$ cat src/rtl/ibuf_pkg.sv
// ibuf_pkg: types and constants shared by the input-buffer responder and the
// buffer-interface initiator.
//   rpsel_e : read mode encoding (RR / BR / RP / NE = no request)
//   state_e : write-side block state (FILL / FULL)
//   RD_LAT  : request-to-response latency in cycles
package ibuf_pkg;

   typedef enum logic [1:0] {
      RR = 2'b00,
      BR = 2'b01,
      RP = 2'b10,
      NE = 2'b11
   } rpsel_e;

   typedef enum logic {
      FILL = 1'b0,
      FULL = 1'b1
   } state_e;

   localparam int unsigned RD_LAT = 3;

endpackage

$ cat src/rtl/ibuf_bank.sv
// ibuf_bank: one bank of ROWS x COLS x DW pixel storage.
// Ports:
//   clk      clock
//   we_i     write one pixel at (wrow_i, wcol_i)
//   wrow_i   bank row being written
//   wcol_i   pixel column being written
//   wdata_i  pixel value
//   rrow_i   row to read; the whole row is registered every cycle
//   rdata_o  registered row vector, pixel x at [x*DW +: DW]
// Storage has no reset. A read and a write on the same edge return the
// pre-write contents.
module ibuf_bank #(
   parameter  int unsigned ROWS = 4,
   parameter  int unsigned COLS = 8,
   parameter  int unsigned DW   = 8,
   localparam int unsigned RW   = (ROWS > 1) ? $clog2(ROWS) : 1,
   localparam int unsigned CW   = (COLS > 1) ? $clog2(COLS) : 1
) (
   input  logic                 clk,
   input  logic                 we_i,
   input  logic [RW-1:0]        wrow_i,
   input  logic [CW-1:0]        wcol_i,
   input  logic [DW-1:0]        wdata_i,
   input  logic [RW-1:0]        rrow_i,
   output logic [COLS*DW-1:0]   rdata_o
);

   logic [COLS*DW-1:0] mem_q [ROWS];
   logic [COLS*DW-1:0] rdata_q;

   always_ff @(posedge clk) begin
      if (we_i) begin
         mem_q[wrow_i][wcol_i*DW +: DW] <= wdata_i;
      end
      rdata_q <= mem_q[rrow_i];
   end

   assign rdata_o = rdata_q;

endmodule

$ cat src/rtl/ibuf_responder.sv
// ibuf_responder: input-buffer storage answering the initiator's
// rpsel/bank/row/col read protocol with a fixed 3-cycle response.
// Image row y is stored in bank y%POY, bank row y/POY; pixel x in column x.
// Ports:
//   clk, rst_n   clock, synchronous active-low reset
//   wr_valid/wr_ready/wr_data  raster-order pixel write stream
//   blkend       one-cycle pulse when a full block is resident
//   blk_release  one-cycle pulse from the consumer: block consumed
//   rpsel/bank/row/col         read request (rpsel = NE means idle)
//   rd_valid     response valid, 3 cycles after the request cycle
//   rd_data      POY lanes, lane i at [i*COLS*DW +: COLS*DW]
//   addr_err     sticky flag: request with no block resident or bad address
// Optional build macro IBUF_PINGPONG_EN: two block copies, the write half
// fills while the read half is being consumed.
module ibuf_responder
   import ibuf_pkg::*;
#(
   parameter int unsigned POY  = 3,
   parameter int unsigned ROWS = 4,
   parameter int unsigned COLS = 8,
   parameter int unsigned DW   = 8
) (
   input  logic                    clk,
   input  logic                    rst_n,
   input  logic                    wr_valid,
   output logic                    wr_ready,
   input  logic [DW-1:0]           wr_data,
   output logic                    blkend,
   input  logic                    blk_release,
   input  logic [1:0]              rpsel,
   input  logic [1:0]              bank,
   input  logic [1:0]              row,
   input  logic [27:0]             col,
   output logic                    rd_valid,
   output logic [POY*COLS*DW-1:0]  rd_data,
   output logic                    addr_err
);

   localparam int unsigned CW   = (COLS > 1) ? $clog2(COLS) : 1;
   localparam int unsigned RW   = (ROWS > 1) ? $clog2(ROWS) : 1;
   localparam int unsigned BW   = (POY  > 1) ? $clog2(POY)  : 1;
   localparam int unsigned LANE = COLS * DW;
`ifdef IBUF_PINGPONG_EN
   localparam int unsigned HALVES = 2;
`else
   localparam int unsigned HALVES = 1;
`endif
   localparam int unsigned NB = HALVES * POY;
   localparam int unsigned IW = (NB > 1) ? $clog2(NB) : 1;

   // ---------------- write side ----------------
   state_e           state_q, state_d;
   logic [CW-1:0]    col_cnt_q, col_cnt_d;
   logic [BW-1:0]    bank_cnt_q, bank_cnt_d;
   logic [RW-1:0]    row_cnt_q, row_cnt_d;
   logic             blkend_q, blkend_d;
   logic             accept, col_last, bank_last, row_last, last_pix;
   logic             rd_ok;
   logic [HALVES-1:0] half_wsel;

`ifdef IBUF_PINGPONG_EN
   logic             wr_half_q, wr_half_d;
   logic             busy_q, busy_d;
   logic             busy_eff;
   assign rd_ok     = busy_q;
   assign half_wsel = {wr_half_q, ~wr_half_q};
   assign busy_eff  = busy_q && !blk_release;
`else
   assign rd_ok     = (state_q == FULL);
   assign half_wsel = 1'b1;
`endif

   assign wr_ready  = (state_q == FILL);
   assign accept    = wr_valid && wr_ready;
   assign col_last  = (col_cnt_q  == CW'(COLS - 1));
   assign bank_last = (bank_cnt_q == BW'(POY - 1));
   assign row_last  = (row_cnt_q  == RW'(ROWS - 1));
   assign last_pix  = col_last && bank_last && row_last;

   always_comb begin
      state_d    = state_q;
      col_cnt_d  = col_cnt_q;
      bank_cnt_d = bank_cnt_q;
      row_cnt_d  = row_cnt_q;
      blkend_d   = 1'b0;
`ifdef IBUF_PINGPONG_EN
      wr_half_d  = wr_half_q;
      busy_d     = busy_q;
`endif
      if (accept) begin
         if (col_last) begin
            col_cnt_d = '0;
            if (bank_last) begin
               bank_cnt_d = '0;
               row_cnt_d  = row_last ? '0 : row_cnt_q + 1'b1;
            end else begin
               bank_cnt_d = bank_cnt_q + 1'b1;
            end
         end else begin
            col_cnt_d = col_cnt_q + 1'b1;
         end
      end
      case (state_q)
         FILL: begin
`ifdef IBUF_PINGPONG_EN
            // A release arriving together with the last pixel frees the
            // read half in time for an immediate swap.
            busy_d = busy_eff;
            if (accept && last_pix) begin
               if (!busy_eff) begin
                  wr_half_d = ~wr_half_q;
                  busy_d    = 1'b1;
                  blkend_d  = 1'b1;
               end else begin
                  state_d = FULL;
               end
            end
`else
            if (accept && last_pix) begin
               state_d  = FULL;
               blkend_d = 1'b1;
            end
`endif
         end
         FULL: begin
            if (blk_release) begin
               state_d    = FILL;
               col_cnt_d  = '0;
               bank_cnt_d = '0;
               row_cnt_d  = '0;
`ifdef IBUF_PINGPONG_EN
               wr_half_d  = ~wr_half_q;
               busy_d     = 1'b1;
               blkend_d   = 1'b1;
`endif
            end
         end
         default: state_d = FILL;
      endcase
   end

   always_ff @(posedge clk) begin
      if (!rst_n) begin
         state_q    <= FILL;
         col_cnt_q  <= '0;
         bank_cnt_q <= '0;
         row_cnt_q  <= '0;
         blkend_q   <= 1'b0;
`ifdef IBUF_PINGPONG_EN
         wr_half_q  <= 1'b0;
         busy_q     <= 1'b0;
`endif
      end else begin
         state_q    <= state_d;
         col_cnt_q  <= col_cnt_d;
         bank_cnt_q <= bank_cnt_d;
         row_cnt_q  <= row_cnt_d;
         blkend_q   <= blkend_d;
`ifdef IBUF_PINGPONG_EN
         wr_half_q  <= wr_half_d;
         busy_q     <= busy_d;
`endif
      end
   end

   assign blkend = blkend_q;

   // ---------------- read pipeline ----------------
   // Stage 1 registers the request and its error status, stage 2 is the
   // bank row read, stage 3 is the lane mux into the output register.
   rpsel_e            req_mode;
   logic              row_oob, bank_oob, col_oob, req_oob;
   logic [RD_LAT-1:0] vld_q;
   rpsel_e            s1_mode_q, s2_mode_q;
   logic [BW-1:0]     s1_bank_q, s2_bank_q;
   logic [RW-1:0]     s1_row_q;
   logic [CW-1:0]     s1_col_q, s2_col_q;
   logic              s1_err_q, s2_err_q;
   logic              s1_half_q, s2_half_q;
   logic [LANE-1:0]   bdat [NB];
   logic [LANE-1:0]   sel_row;
   logic [POY*LANE-1:0] lanes_d, rd_data_q;
   logic              addr_err_q;
   int unsigned       hoff;

   assign req_mode = rpsel_e'(rpsel);

   always_comb begin
      row_oob  = (32'(row)  >= ROWS);
      bank_oob = (32'(bank) >= POY);
      col_oob  = (32'(col)  >= COLS);
      req_oob  = 1'b0;
      case (req_mode)
         RR:      req_oob = row_oob;
         BR:      req_oob = row_oob || bank_oob;
         RP:      req_oob = row_oob || bank_oob || col_oob;
         default: req_oob = 1'b0;
      endcase
   end

   always_ff @(posedge clk) begin
      s1_mode_q <= req_mode;
      s1_bank_q <= BW'(bank);
      s1_row_q  <= RW'(row);
      s1_col_q  <= CW'(col);
      s1_err_q  <= !rd_ok || req_oob;
`ifdef IBUF_PINGPONG_EN
      s1_half_q <= ~wr_half_q;
`else
      s1_half_q <= 1'b0;
`endif
      s2_mode_q <= s1_mode_q;
      s2_bank_q <= s1_bank_q;
      s2_col_q  <= s1_col_q;
      s2_err_q  <= s1_err_q;
      s2_half_q <= s1_half_q;
   end

   for (genvar h = 0; h < HALVES; h++) begin : g_half
      for (genvar b = 0; b < POY; b++) begin : g_bank
         ibuf_bank #(
            .ROWS (ROWS),
            .COLS (COLS),
            .DW   (DW)
         ) u_bank (
            .clk     (clk),
            .we_i    (accept && half_wsel[h] && (bank_cnt_q == BW'(b))),
            .wrow_i  (row_cnt_q),
            .wcol_i  (col_cnt_q),
            .wdata_i (wr_data),
            .rrow_i  (s1_row_q),
            .rdata_o (bdat[h*POY+b])
         );
      end
   end

   always_comb begin
      lanes_d = '0;
      sel_row = '0;
      hoff    = (HALVES > 1 && s2_half_q) ? POY : 0;
      if (!s2_err_q) begin
         case (s2_mode_q)
            RR: begin
               for (int unsigned i = 0; i < POY; i++) begin
                  lanes_d[i*LANE +: LANE] = bdat[IW'(hoff + i)];
               end
            end
            BR: lanes_d[(POY-1)*LANE +: LANE] = bdat[IW'(hoff + 32'(s2_bank_q))];
            RP: begin
               sel_row = bdat[IW'(hoff + 32'(s2_bank_q))];
               lanes_d[(POY-1)*LANE +: DW] = sel_row[s2_col_q*DW +: DW];
            end
            default: lanes_d = '0;
         endcase
      end
   end

   always_ff @(posedge clk) begin
      if (!rst_n) begin
         vld_q      <= '0;
         rd_data_q  <= '0;
         addr_err_q <= 1'b0;
      end else begin
         vld_q <= {vld_q[RD_LAT-2:0], (req_mode != NE)};
         if (vld_q[RD_LAT-2]) begin
            rd_data_q <= lanes_d;
            if (s2_err_q) begin
               addr_err_q <= 1'b1;
            end
         end
      end
   end

   assign rd_valid = vld_q[RD_LAT-1];
   assign rd_data  = rd_data_q;
   assign addr_err = addr_err_q;

endmodule

$ cat config.mk
export PLATFORM = asap7
export DESIGN_NAME = ibuf_responder
export DESIGN_NICKNAME = d
export VERILOG_FILES = /design/src/rtl/ibuf_pkg.sv /design/src/rtl/ibuf_bank.sv /design/src/rtl/ibuf_responder.sv
export SDC_FILE = /design/constraint.sdc
export NUM_CORES = 1
export LEC_CHECK = 0
export ABC_CLOCK_PERIOD_IN_PS = 275
export BUFFER_PORTS_ARGS = -buffer_cell BUFx2_ASAP7_75t_R
export CORE_ASPECT_RATIO = 0.9
export CORE_MARGIN = 2
export CORE_UTILIZATION = 50
export CORNER = BC
export CTS_CLUSTER_SIZE = 16
export DETAILED_ROUTE_END_ITERATION = 8
export HOLD_SLACK_MARGIN = 6.0
export PLACE_DENSITY = 0.75
export SYNTH_ARGS = -nofsm -noshare
export SYNTH_HDL_FRONTEND = slang
export SYNTH_SLANG_ARGS = --single-unit
$ cat constraint.sdc
# times in ps, capacitances in fF
create_clock -name clk -period 275 [get_ports clk]
set_input_delay 41.25 -clock clk [delete_from_list [all_inputs] [get_ports clk]]
set_output_delay 41.25 -clock clk [all_outputs]
set_load 1 [all_outputs]
==> flow_summary.toml, run 1 <==
[clock_tree]
clock_latency_ps = 87
post_cts_resized = 0
clock-sinks = 1183
cts_htree_levels = 3
tritoncts = "built"
cts_buffers = 83
path_clk_slew_ps = 12
cts_buffer_depth = 3
clock-root-buffer = "BUFx8"

[floorplanning]
ioPinCount = 242
die_height_um = 40.7
die_x_um = 44.8
initial_core_util = 0.505
rows = 135
dieArea_um2 = 1820
coreArea_um2 = 1480

[yosys]
synthArstFlopShare = 0
syn-cell-area_um2 = 749
syn_area_per_cell_um2 = 0.128
yosys_register_bits = 1183
syn_inst = 5837
yosysWarnings = 1
synth_commonest_cells = "DFFHQNx1 (1,183), NAND2x1 (748), AO21x1 (725)"
syn-num-nets = 5883
yosys-top-cells-area = "DFFHQNx1 (46%), NAND2x1 (8.7%), AO21x1 (8.5%)"
synth_most_common_cell = "DFFHQNx1"
synth_flop_cell = "DFFHQNx1"
yosysSeqAreaShare = 0.460
synth_area_leader_cell = "DFFHQNx1"
synth_cell_types = 47
yosysTopAreaCellShare = 0.460

[timing]
setup-tns-final_ps = 0
rsz0062_at_grt = "no"
slew_viol_final = 0
min_period_ps = 264
fmax_ghz = 3.79
hold_viol = 0
finalSetupViolCount = 0
fin_ws_ps = 11.0
tightest_slew_ps = 253
skew_ps = 10.2
slew-limit-headroom = 0.211
min_period_over_period = 0.960

[worst_setup_path]
required_ps = 344
crit_chain = "BUFx24, AND2x2, AO21x1, OA21x2, AO221x1, OR4x1, AOI21x1"
cp.depth = 7
cp_num_buf_inv = 1
cp_slowest_cell = "DFFHQNx3"
setup.worst_path.start_class = "flip-flop"
r2r_start = "s2_bank_q[1]"
crit_family = "compound AO/OA/AOI/OAI gates"
arrival_ps = 333
slowest_delay_ps = 54
cp_max_fo = 101
rr_endpoint = "rd_data[133]"
r2r_setup_slack_ps = 11
r2r_cells = 7
end_kind = "flip-flop"
critPathLaunch = "s2_bank_q[1]"
critPathKind = "flip-flop to flip-flop"
endpoint = "rd_data[133]"

[pwr]
p_leak_nw = 532
p_per_area_nw_per_um2 = 16600
finalPower_w = 0.0132
peakVddDrop_v = 0.00782

[drt]
drtAntennaViolNets = 0
wl_um = 18600
drt_iter0_drc = 1492
drc = 0
dr.pass1.iters = 4
avgRoutedWirePerCell_um = 2.96
dr_total_vias = 50700
viasPerCell = 8.05

[global_route]
grt_overflow_total = 0
grt.busiest_layer = "M2"
gr-usage-m4 = 0.0457
grt_max_degree = 102
grt_first_pass_wirelength_um = 26700
grt_util_m3 = 0.226
track_usage = 0.118
grt_pass1_vias = 43200
m2_usage = 0.279

[placement]
dp.cells = 6116
place_ws_ps = 30.2
dp_hpwl_um = 13400
port_buffers = 241
globalplace.congestion = 0.639

[hold_path]
hp-class = "input pin to flip-flop"

[run]
drv_cap = 0

[finish]
diodes = 0
drive_gt1_frac = 0.296
finalNonFillerCells = 6294
nets = 5983
syn2layout_area_growth_pct = 5.85
fill_cells = 6984

[outcome]
outcome = "completed"
-- worst min path at each step --
stage               cells after the start                                 endpoint          from  slack [ps]
floorplan                               1                             s2_bank_q[0]  s1_bank_q[0]          28
global placement                        1                              s2_col_q[1]   s1_col_q[1]          29
detailed placement                      1                              s2_col_q[2]   s1_col_q[2]          29
CTS                                     6                              s1_col_q[1]        col[1]           7
global route                            2  g_half[0].g_bank[2].u_bank.mem_q[2][21]    wr_data[5]           8
finish                                  2  g_half[0].g_bank[2].u_bank.mem_q[2][21]    wr_data[5]          14
-- per-stage QoR --
| step | cell area, um^2 | hold WS [ps] | utilization |
|---|---|---|---|
| after floorplan | 749 | 28.2 | - |
| after global placement | 760 | 28.7 | 0.512 |
| after detailed placement | 760 | 29.0 | 0.512 |
| after CTS | 793 | 6.99 | 0.534 |
| after global routing | 793 | 8.44 | 0.534 |
| final | 793 | 13.6 | 0.534 |
-- report_power, final --
group	internal, W	switching, W
clock	0.00277	0.00236
sequential	0.00672	0.000178
combinational	0.000510	0.000627
total	0.0100	0.00317
-- cells by family after synthesis --
| kind of cell | after synthesis | synth area share |
|---|---|---|
| simple gates | 1679 | 0.199 |
| flops | 1183 | 0.460 |
| buf+inv | 1239 | 0.0973 |
| xor+xnor | 1 | 0.000214 |
| compound gates | 1735 | 0.243 |
-- metal layers --
metal	routed length, um	vias to the layer above
M1	-	19200
M2	6740	27400
M3	8540	3698
M4	2790	354
M5	543	12
M6	22	6
M7	8	-
-- layout by cell type, fill, tap and decap left out, types with 111 or more instances in the layout --
master	count
AND2x2	214
AO21x1	725
BUFx2	327
BUFx3	178
DFFHQNx1	1178
INVx1	698
NAND2x1	748
NOR2x1	429
OA211x2	254
OA21x2	511
OR3x1	111
-- repair_timing --
action                     in CTS  in global routing
hold endpoints to repair      133                  0
hold buffers                   73                  0
setup endpoints to repair       0                  0
setup buffers                   0                  0
-- area by class of cell --
class                      instances  area, um^2  area share
inverter                         703        30.9      0.0389
sequential                      1183         345       0.435
clock inverter                     5        1.02     0.00129
multi-input combinational       3415         332       0.418
clock buffer                      99        27.0      0.0340
tap                              338        9.86      0.0124
timing repair buffer             551        47.9      0.0604
-- state kept, by name, indices dropped and copies added, names as in the netlist, 3 cells and up --
signal                        count
g_half.g_bank.u_bank.mem_q      768
s2_col_q                          3
rd_data                         192
g_half.g_bank.u_bank.rdata_o    192
col_cnt_q                         3
vld_q                             3
s1_col_q                          3
No activity file was read; power rests on OpenSTA's default activity.
==> run 2, diff against run 1 <==
--- a/config.mk
+++ b/config.mk
@@ -7,14 +7,16 @@
 export LEC_CHECK = 0
 export ABC_CLOCK_PERIOD_IN_PS = 275
 export BUFFER_PORTS_ARGS = -buffer_cell BUFx2_ASAP7_75t_R
+export CELL_PAD_IN_SITES_DETAIL_PLACEMENT = 1
+export CELL_PAD_IN_SITES_GLOBAL_PLACEMENT = 2
 export CORE_ASPECT_RATIO = 0.9
 export CORE_MARGIN = 2
-export CORE_UTILIZATION = 50
+export CORE_UTILIZATION = 41
 export CORNER = BC
 export CTS_CLUSTER_SIZE = 16
 export DETAILED_ROUTE_END_ITERATION = 8
 export HOLD_SLACK_MARGIN = 6.0
-export PLACE_DENSITY = 0.75
+export PLACE_DENSITY = 0.87
 export SYNTH_ARGS = -nofsm -noshare
 export SYNTH_HDL_FRONTEND = slang
 export SYNTH_SLANG_ARGS = --single-unit
==> run 2 against run 1 <==
Effect of this change:
- register-to-register slack worse by 3 ps
- clock power is 27% higher
- power is 11% higher
- utilization is 9.0 points lower
- clock-buffer cell count is 4 higher
- global-route usage is 0.71 points lower
- worst setup slack worse by 3.2 ps
- critical path type unchanged
- largest power group unchanged
==> flow_summary.toml, run 2 (synthesized netlist as in run 1, its figures left out) <==
[timing]
rsz0062_at_grt = "no"
slew-limit-headroom = 0.256
skew_ps = 9.42
setup-tns-final_ps = 0
fmax_ghz = 3.74
min_period_over_period = 0.972
fin_hold_ws_ps = 19.0
finalSetupViolCount = 0
min_period_ps = 267
hold_viol = 0
tightest_slew_ps = 238
slew_viol_final = 0

[drt]
dr_total_vias = 51600
drtAntennaViolNets = 0
drt_iter0_drc = 1407
wl_um = 21000
drc = 0
avgRoutedWirePerCell_um = 3.33
dr.pass1.iters = 4
viasPerCell = 8.17

[worst_setup_path]
end_kind = "flip-flop"
setup.worst_path.start_class = "flip-flop"
critPathKind = "flip-flop to flip-flop"
arrival_ps = 330
required_ps = 337
cp_max_fo = 60

[floorplanning]
coreArea_um2 = 1810
rows = 149
ioPinCount = 242
dieArea_um2 = 2190
initial_core_util = 0.414
die_height_um = 44.6
die_x_um = 49.1

[pwr]
p_leak_nw = 540
p_per_area_nw_per_um2 = 18100
finalPower_w = 0.0146
peakVddDrop_v = 0.00880

[run]
drv_cap = 0

[placement]
port_buffers = 241
globalplace.congestion = 0.639
dp_hpwl_um = 15300

[finish]
top_register = "g_half.g_bank.u_bank.mem_q"
final_common_cell = "DFFHQNx1"
postLayoutCoreUtil = 0.444
drive_gt1_frac = 0.295
largest_reg_flops = 768
mostFrequentLayoutCells = "DFFHQNx1 (1,178), NAND2x1 (748), AO21x1 (725)"
fill_cells = 11000
regArea_um2 = 345
multi_input_area_um2 = 332
diodes = 0
syn2layout_area_growth_pct = 7.22
nets = 5968

[clock_tree]
clock-root-buffer = "BUFx16f"
cts_buffer_depth = 3
clock_latency_ps = 79
cts_buffers = 83
tritoncts = "built"
clock-sinks = 1183
path_clk_slew_ps = 13
cts_htree_levels = 3

[global_route]
grt_overflow_total = 0
grt_max_degree = 111
grt_first_pass_wirelength_um = 29700
track_usage = 0.111
grt_pass1_vias = 45100

[outcome]
outcome = "completed"

[hold_path]
hp-class = "input pin to flip-flop"
[run 2: cell count changes in the layout (fill, tap and decap cells not counted)]
cell / delta
BUFx16f: -68
CKINVDCx20: +2
INVx8: -2
BUFx3: -2
CKINVDCx16: +1
BUFx2: +3
BUFx6f: -10
BUFx8: -9
BUFx24: +75
[run 2: timing repair]
item | CTS | global route
hold buffers | 70 | 0
endpoints found under the hold margin | 124 | 0
setup buffers | 0 | 0
resized for setup | 0 | 0
endpoints found under the setup margin | 0 | 0
[run 2: path summary, 6_finish.rpt]
kind | from | endpoint | slack [ps] | cells after the start
max | s2_bank_q[0] | rd_data[133] | 8 | 7
min reg2reg | s1_col_q[0] | s2_col_q[0] | 29 | 1
max reg2reg | s2_bank_q[0] | rd_data[133] | 8 | 7
min | wr_data[5] | g_half[0].g_bank[0].u_bank.mem_q[1][21] | 19 | 3
[run 2: layout make-up]
class	instances	share of cell area
clock buffer	103	0.0457
clock inverter	6	0.00283
inverter	703	0.0384
multi-input combinational	3415	0.413
sequential	1183	0.429
tap	373	0.0135
timing repair buffer	536	0.0574
[run 2: power breakdown]
group,internal [W],switching [W]
Combinational,0.000507,0.000645
Clock,0.00403,0.00249
Sequential,0.00672,0.000182
[run 2: worst max-delay path: stages, from the launching register on]
cell and delay, ps:
DFFHQNx2 45, BUFx6f 24, BUFx3 40, OR3x1 31, AND3x1 17, OA211x2 22
OR4x1 29, AOI21x1 9
[run 2: routing by layer]
metal	track usage	wire length, um
M2	0.276	8770
M3	0.213	9590
M4	0.0325	2230
M5	0.0186	433
M6	0	0
M7	0	0
[run 2: per-stage QoR]
stage | instances | setup slack [ps] | instance area (um^2)
global route | 6319 | 11.0 | 804
detailed placement | 6140 | 27.3 | 759
finish | 6319 | 7.82 | 804
global placement | 6140 | 32.0 | 759
floorplan | 5837 | 51.8 | 749
CTS | 6319 | 24.5 | 804
==> run 3, diff against run 2 <==
==> constraint.sdc (replaced) <==
# times in ps, capacitances in fF
create_clock -name clk -period 275 [get_ports clk]
set_input_delay 55 -clock clk [delete_from_list [all_inputs] [get_ports clk]]
set_output_delay 55 -clock clk [all_outputs]
set_load 1 [all_outputs]
==> run 3 against run 2 <==
Effect of this change:
- the flow now finishes with violations (setup timing)
- power is 0.61% higher
- register-to-register slack got worse by 21 ps
- clock skew is 0.13 ps lower
- flip-flop and latch count stayed put
- non-clock buffer count down 11
- global-route usage about the same
- via count down 0.45%
- clock power up 1%
- die area did not move
- sequential share of layout area is essentially flat
- final area about the same
- utilization about the same
==> flow_summary.toml, run 3 (synthesized netlist as in run 1, its figures left out) <==
[worst_setup_path]
crit_chain = "BUFx6f, OA211x2, AO21x1, OA221x2, OA211x2, OA21x2"
r2r_cells = 6
required_ps = 346
cp_num_buf_inv = 1
worst_path_most_repeated_cell = "OA211x2"
slowest_delay_ps = 67
r2r_start = "s2_bank_q[0]"
endpoint = "rd_data[135]"
critPathKind = "flip-flop to flip-flop"
crit_family = "compound AO/OA/AOI/OAI gates"
cp_slowest_cell = "OA211x2"
cp.depth = 6
critPathLaunch = "s2_bank_q[0]"
setup.worst_path.start_class = "flip-flop"
rr_endpoint = "rd_data[135]"
arrival_ps = 358
cp_max_fo = 55
end_kind = "flip-flop"
r2r_setup_slack_ps = -13

[clock_tree]
cts_htree_levels = 3
cts_buffers = 83
clock-sinks = 1183
clock-root-buffer = "BUFx16f"
cts_setup_buffers = 0
cts_buffer_depth = 3
tritoncts = "built"
path_clk_slew_ps = 12
clock_latency_ps = 80

[run]
drv_cap = 0

[timing]
tightest_slew_ps = 271
slew-limit-headroom = 0.153
slew_viol_final = 0
skew_ps = 9.29
fmax_ghz = 3.47
min_period_ps = 288
setup-tns-final_ps = -25.5
finalSetupViolCount = 2
fin_hold_ws_ps = 20.9
hold_viol = 0
rsz0062_at_grt = "no"
min_period_over_period = 1.05
fin_ws_ps = -12.9

[drt]
wl_um = 21100
drc = 0
avgRoutedWirePerCell_um = 3.35
dr_total_vias = 51400
wl_m3_um = 9650
wl_m2_um = 8730
drt_iter0_drc = 1440
dr_wl_m4_um = 2270
drtAntennaViolNets = 0
viasPerCell = 8.14
dr.pass1.iters = 7

[placement]
port_buffers = 241
globalplace.congestion = 0.632
placed_area_um2 = 761
dp_hpwl_um = 15400

[pwr]
clock_power_share = 0.451
p_sw_frac = 0.226
p_int_w = 0.0113
seqPwrFrac = 0.470
peakVddDrop_v = 0.00841
combPwrFrac = 0.078
power_switching_w = 0.00332
p_per_area_nw_per_um2 = 18200
p_leak_nw = 541

[outcome]
failed_checks = "setup timing"
outcome = "finished, violations left"

[finish]
drive_gt1_frac = 0.294
final_common_cell = "DFFHQNx1"
largest_reg_flops = 768
postLayoutCoreUtil = 0.444
diodes = 0
mostFrequentLayoutCells = "DFFHQNx1 (1,177), NAND2x1 (748), AO21x1 (725)"
design_area_um2 = 804
nets = 5957
top_register = "g_half.g_bank.u_bank.mem_q"
syn2layout_area_growth_pct = 7.26

[floorplanning]
die_height_um = 44.6
die_x_um = 49.1
initial_core_util = 0.414
rows = 149
ioPinCount = 242
dieArea_um2 = 2190
coreArea_um2 = 1810

[global_route]
grt_pass1_vias = 45500
grt_max_degree = 106
grt_first_pass_wirelength_um = 29700
track_usage = 0.111
grt_overflow_total = 0

[hold_path]
hp-class = "input pin to flip-flop"
[run 3: cell types whose count changed in the layout (fill, tap and decap cells not counted)]
cell        delta
BUFx2         -24
CKINVDCx12     +1
DFFHQNx2       +1
BUFx6f         +9
BUFx3          +8
CKINVDCx16     +1
CKINVDCx20     -1
DFFHQNx1       -1
INVx8          -2
[run 3: layout make-up]
class / instances / area [um^2]
clock inverter: 5 / 2.25
fill: 11000 / 1010
inverter: 703 / 30.9
timing repair buffer: 525 / 45.4
clock buffer: 107 / 37.7
sequential: 1183 / 345
tap: 373 / 10.9
multi-input combinational: 3415 / 332
[run 3: metrics by stage]
stage               setup WS [ps]  power (W)  cells
finish                      -12.9     0.0147   6311
detailed placement           18.3    0.00822   6155
global placement             19.1    0.00821   6155
floorplan                    51.8    0.00796   5837
CTS                          26.7     0.0147   6311
global route                 6.29     0.0149   6311
[run 3: how the worst min path moves through the flow]
| stage | start | endpoint | slack, ps | cells past startpoint |
|---|---|---|---|---|
| after detailed placement | s1_col_q[1] | s2_col_q[1] | 29 | 1 |
| after CTS | wr_data[7] | g_half[0].g_bank[2].u_bank.mem_q[2][39] | 7 | 2 |
| after global placement | s1_col_q[1] | s2_col_q[1] | 29 | 1 |
| final | wr_data[7] | g_half[0].g_bank[2].u_bank.mem_q[0][23] | 21 | 2 |
| after global routing | wr_data[7] | g_half[0].g_bank[2].u_bank.mem_q[1][23] | 15 | 2 |
| after floorplan | s1_bank_q[0] | s2_bank_q[0] | 28 | 1 |
[run 3: power groups by stage]
stage	clock network [W]	registers, W	logic, W
3_5_place_dp	0	0.00710	0.00112
3_3_place_gp	0	0.00710	0.00111
5_1_grt	0.00685	0.00689	0.00119
2_1_floorplan	0	0.00703	0.000930
6_report	0.00662	0.00690	0.00115
4_1_cts	0.00664	0.00690	0.00114
[run 3: repair_timing]
action                                 in CTS  in global routing
hold buffers                               44                  0
setup endpoints to repair                   0                 10
gates resized for setup                     0                  1
endpoints found under the hold margin      24                  0
[run 3: metal layers]
| layer | vias to the layer above | GRT usage |
|---|---|---|
| M7 | - | 0 |
| M6 | 0 | 0 |
| M5 | 2 | 0.0196 |
| M4 | 276 | 0.0335 |
| M3 | 2939 | 0.214 |
| M2 | 29000 | 0.275 |
| M1 | 19200 | - |
